<file path="src/rtl/axis_decimator.sv">
`timescale 1ns/1ps
// -----------------------------------------------------------------------------
// axis_decimator
//
// Purpose:
//   Keeps one of every N accepted AXI-Stream beats and drops the others.
//   It is meant to sit right after axis_moving_average: the average acts as the
//   anti-alias low-pass filter, and this block lowers the sample rate.
//
//   The first beat of each decimation window (phase 0) is kept. It is pushed
//   into a 2-entry output FIFO. The FIFO head drives m_axis_tdata. The slave
//   side ready depends only on the registered FIFO count, so there is no
//   combinational path from m_axis_tready to s_axis_tready.
//
// Parameters:
//   BUS_WIDTH   data width in bytes; tdata is 8*BUS_WIDTH bits
//   RATE_WIDTH  width of the rate port and of the phase counter
//
// Ports:
//   aclk           in   clock, rising edge
//   arstn          in   synchronous active-low reset
//   rate           in   decimation factor N (0 behaves as 1); it is sampled
//                       on each kept beat
//   m_axis_tdata   out  decimated sample (FIFO head)
//   m_axis_tvalid  out  output FIFO not empty (registered)
//   m_axis_tready  in   downstream ready
//   s_axis_tdata   in   input sample
//   s_axis_tvalid  in   input valid
//   s_axis_tready  out  block can accept a beat (FIFO not full, not in reset)
// -----------------------------------------------------------------------------
module axis_decimator #(
  parameter int BUS_WIDTH  = 1,
  parameter int RATE_WIDTH = 16
) (
  input  logic                   aclk,
  input  logic                   arstn,
  input  logic [RATE_WIDTH-1:0]  rate,
  output logic [8*BUS_WIDTH-1:0] m_axis_tdata,
  output logic                   m_axis_tvalid,
  input  logic                   m_axis_tready,
  input  logic [8*BUS_WIDTH-1:0] s_axis_tdata,
  input  logic                   s_axis_tvalid,
  output logic                   s_axis_tready
);

  localparam int DW = 8 * BUS_WIDTH;

  // Decimation state
  logic [RATE_WIDTH-1:0] phase_q, phase_d;
  logic [RATE_WIDTH-1:0] rate_q, rate_d;
  logic [RATE_WIDTH-1:0] rate_sane;
  logic [RATE_WIDTH-1:0] rate_eff;

  // Output FIFO state
  logic [DW-1:0] mem_q [2];
  logic          wr_ptr_q, wr_ptr_d;
  logic          rd_ptr_q, rd_ptr_d;
  logic [1:0]    count_q, count_d;
  logic          tvalid_q, tvalid_d;

  // Handshake and control terms
  logic in_beat;
  logic out_beat;
  logic keep;
  logic push;
  logic pop;

  // Ready comes only from the registered count and the reset pin. Backpressure
  // therefore reaches the upstream one cycle late. The second FIFO entry
  // absorbs the beat that is already in flight.
  assign s_axis_tready = arstn & (count_q != 2'd2);

  assign in_beat  = s_axis_tvalid & s_axis_tready;
  assign out_beat = tvalid_q & m_axis_tready;

  assign keep = (phase_q == '0);
  assign push = in_beat & keep;
  assign pop  = out_beat;

  assign rate_sane = (rate == '0) ? RATE_WIDTH'(1) : rate;

  // At phase 0 the window length is being latched on this very beat. The wrap
  // test must therefore use the freshly sampled value. Otherwise a switch
  // from a long rate to rate 1 would leave the phase counting toward the old
  // limit.
  assign rate_eff = keep ? rate_sane : rate_q;

  // ---------------------------------------------------------------------------
  // Next-state logic
  // ---------------------------------------------------------------------------
  always_comb begin
    phase_d  = phase_q;
    rate_d   = rate_q;
    wr_ptr_d = wr_ptr_q;
    rd_ptr_d = rd_ptr_q;
    count_d  = count_q;

    if (in_beat) begin
      if (phase_q == rate_eff - RATE_WIDTH'(1)) begin
        phase_d = '0;
      end else begin
        phase_d = phase_q + RATE_WIDTH'(1);
      end
    end

    if (push) begin
      rate_d   = rate_sane;
      wr_ptr_d = ~wr_ptr_q;
    end

    if (pop) begin
      rd_ptr_d = ~rd_ptr_q;
    end

    // Simultaneous push and pop leaves the occupancy unchanged. With one entry
    // held, the new beat is written behind the head being popped, so it
    // becomes the head on the next cycle.
    unique case ({push, pop})
      2'b10:   count_d = count_q + 2'd1;
      2'b01:   count_d = count_q - 2'd1;
      default: count_d = count_q;
    endcase

    tvalid_d = (count_d != 2'd0);
  end

  // ---------------------------------------------------------------------------
  // State registers
  // ---------------------------------------------------------------------------
  always_ff @(posedge aclk) begin
    if (!arstn) begin
      phase_q  <= '0;
      rate_q   <= RATE_WIDTH'(1);
      wr_ptr_q <= 1'b0;
      rd_ptr_q <= 1'b0;
      count_q  <= 2'd0;
      tvalid_q <= 1'b0;
    end else begin
      phase_q  <= phase_d;
      rate_q   <= rate_d;
      wr_ptr_q <= wr_ptr_d;
      rd_ptr_q <= rd_ptr_d;
      count_q  <= count_d;
      tvalid_q <= tvalid_d;
    end
  end

  // FIFO storage. The entries are cleared on reset so that m_axis_tdata
  // reads as zero until the first kept beat arrives.
  always_ff @(posedge aclk) begin
    if (!arstn) begin
      mem_q[0] <= '0;
      mem_q[1] <= '0;
    end else if (push) begin
      mem_q[wr_ptr_q] <= s_axis_tdata;
    end
  end

  // The head is selected by the registered read pointer, so tdata cannot
  // change while the beat is stalled.
  assign m_axis_tdata  = mem_q[rd_ptr_q];
  assign m_axis_tvalid = tvalid_q;

endmodule

</file>
<file path="config.mk">
export PLATFORM = asap7
export DESIGN_NAME = axis_decimator
export DESIGN_NICKNAME = d
export VERILOG_FILES = /design/src/rtl/axis_decimator.sv
export SDC_FILE = /design/constraint.sdc
export NUM_CORES = 1
export LEC_CHECK = 0
export CORE_MARGIN = 1.5
export CORE_UTILIZATION = 45
export CORNER = TC
export DETAILED_ROUTE_END_ITERATION = 12
export DONT_BUFFER_PORTS = 1
export GPL_TIMING_DRIVEN = 0
export PLACE_DENSITY = 0.64
export SYNTH_ARGS = -nofsm -noshare
export SYNTH_HDL_FRONTEND = slang
export SYNTH_SLANG_ARGS = --single-unit
</file>
<file path="constraint.sdc">
# times in ps, capacitances in fF
create_clock -name aclk -period 730 [get_ports aclk]
set_input_delay 109.5 -clock aclk [delete_from_list [all_inputs] [get_ports aclk]]
set_output_delay 109.5 -clock aclk [all_outputs]
set_load 1 [all_outputs]
</file>
==> reports/qor.yml, run 1 <==
placement.io_buffers: 0
boundaryPins: 38
synthesis.area_um2: 51.3
post_cts_resize_count: 0
rows: 39
crit-reg2reg-capture: "phase_q[14]$_SDFFE_PN0P_"
criticalPathCategory: "flip-flop to flip-flop"
grt_overflow: 0
gr_usage_total_pct: 6.91
layout_common_cells: "DFFHQNx1_ASAP7_75t_R (54), INVx1_ASAP7_75t_R (51), NAND2x1_ASAP7_75t_R (32)"
max_cap_viol_count: 0
clock_path_buffers: 2
synth-seq-area-share_pct: 30.7
post_drt_via_cell_ratio: 7.13
insertedDiodeCount: 0
areaGrowthSynthToFinish_pct: 6.06
grt_pass1_vias: 3266
grt_max_degree: 17
timing.critical_path.to_type: "flip-flop"
m3WireLength_um: 490
timing.hold.worst.class: "primary input to flip-flop"
critical_path_arrival_ps: 578
top_fanout_value_on_the_critical_path: 10
drt_pre_antenna_iters: 4
final_min_period_over_clock_period_pct: 71.0
cts_hold_repair.buffers: 0
layout.cells.most_common: "DFFHQNx1_ASAP7_75t_R"
maxSlewViolCount: 0
status: "finished clean"
cts_made_buffers: 5
detail_route.drc_violations: 0
switching_share_pct: 32.7
detailroute.wirelength.m4_um: 95
worst_reg2reg_path_length_in_cells: 11
combPwrFrac_pct: 44.3
clock_tree.root_cell: "BUFx4_ASAP7_75t_R"
die_area_um2: 187
timing.final.crit_period_ps: 519
rsz0062_at_grt: "no"
hold_path_startpoint: "s_axis_tdata[7]"
power.clock.fraction_pct: 17.4
clk_latency_ps: 62
initial_cell_density_of_the_core_pct: 45.8
cts_setup_buffers: 0
syn_nets: 447
mean_syn_cell_area_um2: 0.122
synthCells: 419
warnings_from_yosys: 1
finalSetupTns_ps: 0
worst_r2r_startpoint: "phase_q[9]$_SDFFE_PN0P_"
cp-start-kind: "flip-flop"
detail_route.iter0.violations: 68
p_switching_uw: 91.9
finalWirelength_um: 1050
tritoncts: "done"
tightest_slew_ps: 72.5
final_nets: 454
routabilityCongestion: 0.517
wl_per_cell_um: 2.09
worst_hold_path.num_cells: 1
worst-endpoint-required_ps: 790
via_count: 3592
place_hpwl_um: 830
synth.ff_latch_count: 54
coreArea_um2: 112
drive_above_1_share_pct: 36.2
setup_viol: 0
global_route_wire_length_before_repair_um: 1630
m2_length_um: 437
power_per_cell_area_nw_per_um2: 5160
rrSetupSlack_ps: 211
holdPathEnd: "mem_q[1][7]$_SDFFCE_PN0P_"
vdd.ir_drop.worst_v: 0.00178
timing.critical_path.from: "phase_q[9]$_SDFFE_PN0P_"
finalHoldViolCount: 0
dieHeight_um: 13.7
p_int_uw: 189
finalHoldWorstSlack_ps: 48.1
cts.sinks: 54
cts.reportedPaths.clkPinSlew_ps: 32
ys_types: 35
antenna_violating_nets_post_route: 0
p_leak_uw: 0.0482
cts_max_level: 2
p_seq_share_pct: 38.4
worst_slew_margin_rel_pct: 77.3
dieWidth_um: 13.7
clock-skew-final_ps: 5.87
max_freq_mhz: 1930
-- layer usage --
| metal | global-route usage, % | up-vias | share of wire (%) |
|---|---|---|---|
| M7 | 0 | - | 0 |
| M5 | 1.77 | 0 | 2.9 |
| M3 | 13.7 | 145 | 46 |
| M2 | 15.7 | 1963 | 41 |
| M4 | 2.50 | 19 | 9.0 |
| M1 | - | 1465 | - |
| M6 | 0 | 0 | 0 |
-- layout make-up --
class | instances | area [µm²]
fill | 597 | 57.6
multi-input combinational | 293 | 31.1
sequential | 54 | 15.7
tap | 78 | 2.27
buffer | 21 | 2.25
inverter | 51 | 2.23
clock buffer | 6 | 0.714
clock inverter | 1 | 0.117
-- Yosys cell counts --
cell | n | area [µm²]
DFFHQNx1_ASAP7_75t_R | 54 | 15.7
INVx1_ASAP7_75t_R | 51 | 2.23
NAND2x1_ASAP7_75t_R | 32 | 2.80
OR2x2_ASAP7_75t_R | 27 | 2.36
AND3x1_ASAP7_75t_R | 25 | 2.19
AO21x1_ASAP7_75t_R | 24 | 2.10
OA21x2_ASAP7_75t_R | 22 | 2.25
OA211x2_ASAP7_75t_R | 19 | 2.22
XNOR2x2_ASAP7_75t_R | 19 | 3.05
OR3x1_ASAP7_75t_R | 17 | 1.49
AND2x2_ASAP7_75t_R | 16 | 1.40
OR4x1_ASAP7_75t_R | 14 | 1.43
BUFx2_ASAP7_75t_R | 12 | 0.875
AND4x2_ASAP7_75t_R | 10 | 1.17
OR5x1_ASAP7_75t_R | 10 | 1.17
AND4x1_ASAP7_75t_R | 8 | 0.816
AO22x1_ASAP7_75t_R | 7 | 0.919
NAND3x1_ASAP7_75t_R | 7 | 1.12
NOR2x1_ASAP7_75t_R | 6 | 0.525
AND3x2_ASAP7_75t_R | 5 | 0.510
NOR3x1_ASAP7_75t_R | 5 | 0.802
BUFx6f_ASAP7_75t_R | 4 | 0.583
AOI21x1_ASAP7_75t_R | 3 | 0.350
BUFx3_ASAP7_75t_R | 3 | 0.262
OAI21x1_ASAP7_75t_R | 3 | 0.350
XOR2x2_ASAP7_75t_R | 3 | 0.481
AOI22x1_ASAP7_75t_R | 2 | 0.292
BUFx12f_ASAP7_75t_R | 2 | 0.525
NAND2x2_ASAP7_75t_R | 2 | 0.292
XNOR2x1_ASAP7_75t_R | 2 | 0.350
AND5x1_ASAP7_75t_R | 1 | 0.117
AOI211x1_ASAP7_75t_R | 1 | 0.175
OR2x4_ASAP7_75t_R | 1 | 0.117
OR4x2_ASAP7_75t_R | 1 | 0.117
OR5x2_ASAP7_75t_R | 1 | 0.131
-- critical path: stages (launching register included) --
cell	delay, ps
DFFHQNx1_ASAP7_75t_R	82
AND4x2_ASAP7_75t_R	49
AND4x2_ASAP7_75t_R	54
BUFx6f_ASAP7_75t_R	29
NAND2x1_ASAP7_75t_R	11
AO22x1_ASAP7_75t_R	26
OR5x1_ASAP7_75t_R	61
AND2x2_ASAP7_75t_R	28
OR5x1_ASAP7_75t_R	50
OR5x2_ASAP7_75t_R	70
BUFx6f_ASAP7_75t_R	29
AND3x2_ASAP7_75t_R	20
-- flip-flops by register name, summed over array words and instances (netlist names), named ones only --
name / flops
mem_q: 16
phase_q: 16
rate_q: 16
count_q: 2
m_axis_tvalid: 1
rd_ptr_q: 1
wr_ptr_q: 1
-- how the worst max path moves through the flow --
stage	end	slack, ps	depth (start not counted)
global placement	phase_q[11]$_SDFFE_PN0P_	210	11
CTS	phase_q[14]$_SDFFE_PN0P_	216	11
floorplan	phase_q[11]$_SDFFE_PN0P_	243	11
finish	phase_q[14]$_SDFFE_PN0P_	211	11
detailed placement	phase_q[14]$_SDFFE_PN0P_	210	11
global route	phase_q[14]$_SDFFE_PN0P_	200	11
-- power by group through the flow --
stage | Sequential, µW | Combinational, µW | Clock, µW
finish | 108 | 124 | 48.7
global route | 108 | 130 | 51.8
CTS | 108 | 125 | 49.3
detailed placement | 112 | 124 | 0
global placement | 112 | 123 | 0
floorplan | 111 | 113 | 0
-- per-stage QoR --
step / worst slack, ps / std cells / power [µW] / utilization, % / cell area, µm²
final: 211 / 504 / 281 / 48.6 / 54.4
after global routing: 200 / 504 / 290 / 48.6 / 54.4
after CTS: 216 / 504 / 282 / 48.6 / 54.4
after detailed placement: 210 / 497 / 236 / 47.8 / 53.6
after global placement: 210 / 497 / 235 / 47.8 / 53.6
after floorplan: 243 / 419 / 224 / - / 51.3
-- cell families after synthesis --
group           after synthesis  share of synthesized area, %
xor+xnor                     24                          7.56
buf+inv                      72                          8.73
compound gates               81                          16.9
flops                        54                          30.7
simple gates                188                          36.2
Note: power is estimated with default switching activity, not from simulation.
==> run 2: changes to the inputs <==
==> constraint.sdc (replaced) <==
# times in ps, capacitances in fF
create_clock -name aclk -period 510 [get_ports aclk]
set_input_delay 76.5 -clock aclk [delete_from_list [all_inputs] [get_ports aclk]]
set_output_delay 76.5 -clock aclk [all_outputs]
set_load 1 [all_outputs]
==> reports/qor.yml, run 2 (same netlist as run 1, synthesis figures left out) <==
status: "finished clean"
post_drt_via_cell_ratio: 7.02
cts_made_buffers: 5
timing.final.crit_period_ps: 503
power_per_cell_area_nw_per_um2: 7090
areaGrowthSynthToFinish_pct: 11.8
detail_route.drc_violations: 0
cts.reportedPaths.clkPinSlew_ps: 31
rows: 39
insertedDiodeCount: 0
cp_cell_sequence: "AND4x2 > AND4x2 > BUFx12f > NAND2x2 > AND2x2 > OR5x1 > AND2x2 > OR5x1 > OR5x2 > BUFx6f > AND3x2"
maxSlewViolCount: 0
top_fanout_value_on_the_critical_path: 8
rrSetupSlack_ps: 7
grt_max_degree: 17
top_regs: "mem_q: 16 flops, phase_q: 16 flops, rate_q: 16 flops"
critical_path_arrival_ps: 563
layout.cells.most_common: "DFFHQNx1_ASAP7_75t_R"
tritoncts: "done"
max_cap_viol_count: 0
finalHoldViolCount: 0
criticalPathCategory: "flip-flop to flip-flop"
dieHeight_um: 13.7
detailroute.wirelength.m4_um: 110
finalWirelength_um: 1100
n_fill_cell: 605
power_uw: 406
timing.hold.worst.class: "primary input to flip-flop"
dieWidth_um: 13.7
final_nets: 485
cts_max_level: 2
grt_pass1_vias: 3273
place_hpwl_um: 830
via_count: 3758
initial_cell_density_of_the_core_pct: 45.8
worst-endpoint-required_ps: 570
max_freq_mhz: 1990
cp-start-kind: "flip-flop"
wl_per_cell_um: 2.05
boundaryPins: 38
clock_path_buffers: 2
antenna_violating_nets_post_route: 0
setup_viol: 0
timing.critical_path.to_type: "flip-flop"
slowest_stage: "DFFHQNx1_ASAP7_75t_R"
dpl.cell_count: 497
clock_tree.root_cell: "BUFx4_ASAP7_75t_R"
gr_usage_total_pct: 6.92
cts.sinks: 54
worst_slew_margin_rel_pct: 78.5
p_leak_uw: 0.0549
placement.io_buffers: 0
grt_overflow: 0
final_min_period_over_clock_period_pct: 98.7
drt_pre_antenna_iters: 3
m2_length_um: 441
detail_route.iter0.violations: 49
m3WireLength_um: 512
vdd.ir_drop.worst_v: 0.00255
routabilityCongestion: 0.517
layout_common_cells: "DFFHQNx1_ASAP7_75t_R (52), INVx1_ASAP7_75t_R (51), NAND2x1_ASAP7_75t_R (31), BUFx3_ASAP7_75t_R (31), OR2x2_ASAP7_75t_R (27)"
die_area_um2: 187
drive_above_1_share_pct: 41.1
coreArea_um2: 112
clock-skew-final_ps: 5.45
global_route_wire_length_before_repair_um: 1640
layout.cells.non_filler: 535
finalCoreUtilization_pct: 51.2
timing.critical_path.slowest_cell_delay_ps: 72
tightest_slew_ps: 68.9
clk_latency_ps: 62
run 2: critical path, delay by kind of cell (launching register included):
| kind | cells | cell delay [ps] |
|---|---|---|
| buffers and inverters | 2 | 56 |
| flip-flops | 1 | 72 |
| AND/OR/NAND/NOR | 9 | 370 |
run 2: final cells by class:
class | instances | area, µm² | share of cell area [%]
well taps | 78 | 2.27 | 3.97
clock buffers | 6 | 0.714 | 1.25
multi-input cells | 293 | 31.1 | 54.3
inverters | 51 | 2.23 | 3.89
flip-flops and latches | 54 | 15.8 | 27.5
clock inverters | 1 | 0.117 | 0.203
repair buffers | 31 | 2.84 | 4.96
plain buffers | 21 | 2.25 | 3.92
run 2: stage by stage:
stage               hold WS [ps]  setup WS, ps  cell area (µm²)  TNS (ps)
finish                      15.4          6.75             57.3         0
global route                12.3        -0.377             57.3    -0.820
CTS                         15.5         0.880             54.5         0
detailed placement          71.9        -0.131             53.6    -0.296
global placement            72.6        -0.308             53.6     -1.14
floorplan                   69.4          33.4             51.3         0
run 2: power breakdown:
group / internal [µW] / switching, µW / total (µW)
clock network: 27.7 / 42.5 / 70.1
logic: 98.9 / 83.8 / 183
registers: 147 / 7.04 / 154
total: 273 / 133 / 406
run 2: worst paths after layout:
| kind | from | end | cells after the start |
|---|---|---|---|
| setup / recovery | phase_q[3]$_SDFFE_PN0P_ | phase_q[14]$_SDFFE_PN0P_ | 11 |
| hold / removal | s_axis_tdata[7] | mem_q[1][7]$_SDFFCE_PN0P_ | 1 |
| setup reg to reg | phase_q[3]$_SDFFE_PN0P_ | phase_q[14]$_SDFFE_PN0P_ | 11 |
| hold reg to reg | rate_q[0]$_SDFFE_PN1P_ | rate_q[0]$_SDFFE_PN1P_ | 2 |
run 2: routing by layer:
| metal | share of wire [%] | vias to the layer above | global-route usage [%] |
|---|---|---|---|
| M1 | - | 1529 | - |
| M2 | 40 | 2024 | 15.7 |
| M3 | 47 | 186 | 13.7 |
| M4 | 10 | 19 | 2.50 |
| M5 | 2.8 | 0 | 1.77 |
| M6 | 0 | 0 | 0 |
| M7 | 0 | - | 0 |
run 2: what timing repair did:
| action | 4_1_cts | 5_1_grt |
|---|---|---|
| setup endpoints to repair | 10 | 10 |
| hold buffers | 0 | 0 |
| setup buffers | 1 | 28 |
| resized for setup | 2 | 4 |
| pin swaps | 0 | 5 |
| cloned | 0 | 2 |
==> run 3: changes to the inputs <==
==> constraint.sdc (replaced) <==
# times in ps, capacitances in fF
create_clock -name aclk -period 520 [get_ports aclk]
set_input_delay 78 -clock aclk [delete_from_list [all_inputs] [get_ports aclk]]
set_output_delay 78 -clock aclk [all_outputs]
set_load 1 [all_outputs]
==> reports/qor.yml, run 3 (same netlist as run 1, synthesis figures left out) <==
status: "finished clean"
vdd.ir_drop.worst_v: 0.00249
insertedDiodeCount: 0
hold_path_startpoint: "s_axis_tdata[7]"
placement.io_buffers: 0
timing.critical_path.slowest_cell_delay_ps: 75
power_per_cell_area_nw_per_um2: 7090
wl_per_cell_um: 2.05
critical_path_arrival_ps: 571
coreArea_um2: 112
layout_common_cells: "INVx1_ASAP7_75t_R (51), DFFHQNx1_ASAP7_75t_R (51), NAND2x1_ASAP7_75t_R (31)"
detail_route.drc_violations: 0
areaGrowthSynthToFinish_pct: 8.47
grt_overflow: 0
final_min_period_over_clock_period_pct: 98.5
detail_route.iter0.violations: 77
final_nets: 467
antenna_violating_nets_post_route: 0
global_route_wire_length_before_repair_um: 1630
dieWidth_um: 13.7
cp_cell_sequence: "AND4x2 > AND4x2 > BUFx12f > NAND2x2 > AND2x2 > OR5x1 > AND2x2 > OR5x1 > OR5x2 > BUFx6f > AND4x2"
clock_path_buffers: 2
clock-skew-final_ps: 5.60
holdPathEnd: "mem_q[1][7]$_SDFFCE_PN0P_"
clk_latency_ps: 61
worst_reg2reg_path_length_in_cells: 11
tritoncts: "done"
m3WireLength_um: 496
gr_usage_total_pct: 6.91
cts_max_level: 2
layout.cells.non_filler: 517
cts.reportedPaths.clkPinSlew_ps: 32
rows: 39
finalHoldViolCount: 0
setup_viol: 0
cts_made_buffers: 5
worst_hold_path.num_cells: 1
criticalPathCategory: "flip-flop to flip-flop"
finalWirelength_um: 1060
top_regs: "mem_q: 16 flops, phase_q: 16 flops, rate_q: 16 flops"
clock_tree.root_cell: "BUFx4_ASAP7_75t_R"
drive_above_1_share_pct: 39.0
cp-start-kind: "flip-flop"
slowest_stage: "DFFHQNx1_ASAP7_75t_R"
die_area_um2: 187
dpl.cell_count: 497
cts.sinks: 54
post_drt_via_cell_ratio: 7.02
finalHoldWorstSlack_ps: 17.4
finalCoreUtilization_pct: 49.7
grt_max_degree: 17
worst_r2r_startpoint: "phase_q[0]$_SDFFE_PN0P_"
maxSlewViolCount: 0
via_count: 3629
n_fill_cell: 596
p_leak_uw: 0.0511
boundaryPins: 38
m2_length_um: 438
worst_slew_margin_rel_pct: 77.8
timing.hold.worst.class: "primary input to flip-flop"
max_cap_viol_count: 0
routabilityCongestion: 0.517
timing.final.crit_period_ps: 512
postLayoutCellArea_um2: 55.6
max_freq_mhz: 1950
top_fanout_value_on_the_critical_path: 10
rrSetupSlack_ps: 8
crit-reg2reg-capture: "phase_q[13]$_SDFFE_PN0P_"
placement.setup.worst_slack_ps: 9.87
grt_pass1_vias: 3266
multi_input_comb_area_um2: 31.1
tightest_slew_ps: 71.1
detailroute.wirelength.m4_um: 96
initial_cell_density_of_the_core_pct: 45.8
dpl-instance-area_um2: 53.6
worst-endpoint-required_ps: 579
place_hpwl_um: 830
postLayoutSetupSlackWorst_ps: 7.91
dieHeight_um: 13.7
drt_pre_antenna_iters: 4
total_area_of_sequential_cells_um2: 15.8
timing.critical_path.to_type: "flip-flop"
worst_path_most_repeated_cell: "AND4x2_ASAP7_75t_R"
[run 3: layer usage]
metal	GRT usage [%]	part of all wire [%]	vias up
M1	-	-	1492
M2	15.7	41	1961
M3	13.7	47	154
M4	2.50	9.0	22
M5	1.77	3.0	0
M6	0	0	0
M7	0	0	-
[run 3: layout make-up]
type	instances	area share (%)
Clock buffer	6	1.28
Clock inverter	1	0.210
Sequential cell	54	28.4
Inverter	51	4.01
Buffer	21	4.04
Tap cell	78	4.09
Multi-Input combinational cell	293	55.9
Timing Repair Buffer	13	2.04
[run 3: through the flow]
step / setup TNS, ps / total power (µW)
floorplan: 0 / 315
global placement: 0 / 330
detailed placement: 0 / 331
CTS: 0 / 395
global route: -0.425 / 407
finish: 0 / 395
[run 3: what timing repair did]
item / 4_1_cts / 5_1_grt
hold buffers: 0 / 0
setup endpoints to repair: 0 / 10
resized for setup: 0 / 4
setup buffers: 0 / 13
[run 3: power breakdown]
group	total [µW]	leakage [µW]	internal, µW	switching (µW)
Clock	68.2	0.00106	27.1	41.1
Combinational	175	0.0379	94.3	81.1
Sequential	151	0.0121	144	7.20
Total	395	0.0511	265	129
[run 3: worst max path at each step]
| stage | startpoint | endpoint | slack (ps) | depth (start not counted) |
|---|---|---|---|---|
| detailed placement | phase_q[9]$_SDFFE_PN0P_ | phase_q[14]$_SDFFE_PN0P_ | 10 | 11 |
| finish | phase_q[0]$_SDFFE_PN0P_ | phase_q[13]$_SDFFE_PN0P_ | 8 | 11 |
| CTS | phase_q[9]$_SDFFE_PN0P_ | phase_q[14]$_SDFFE_PN0P_ | 6 | 11 |
| floorplan | phase_q[4]$_SDFFE_PN0P_ | phase_q[11]$_SDFFE_PN0P_ | 43 | 11 |
| global placement | phase_q[9]$_SDFFE_PN0P_ | phase_q[11]$_SDFFE_PN0P_ | 10 | 11 |
| global route | phase_q[12]$_SDFFE_PN0P_ | phase_q[13]$_SDFFE_PN0P_ | -0.3 | 12 |
[run 3: critical path: cells and delay by family, from the launching register on]
kind          cells  cell delay, ps
buf+inv           2              58
flops             1              75
simple gates      9             371
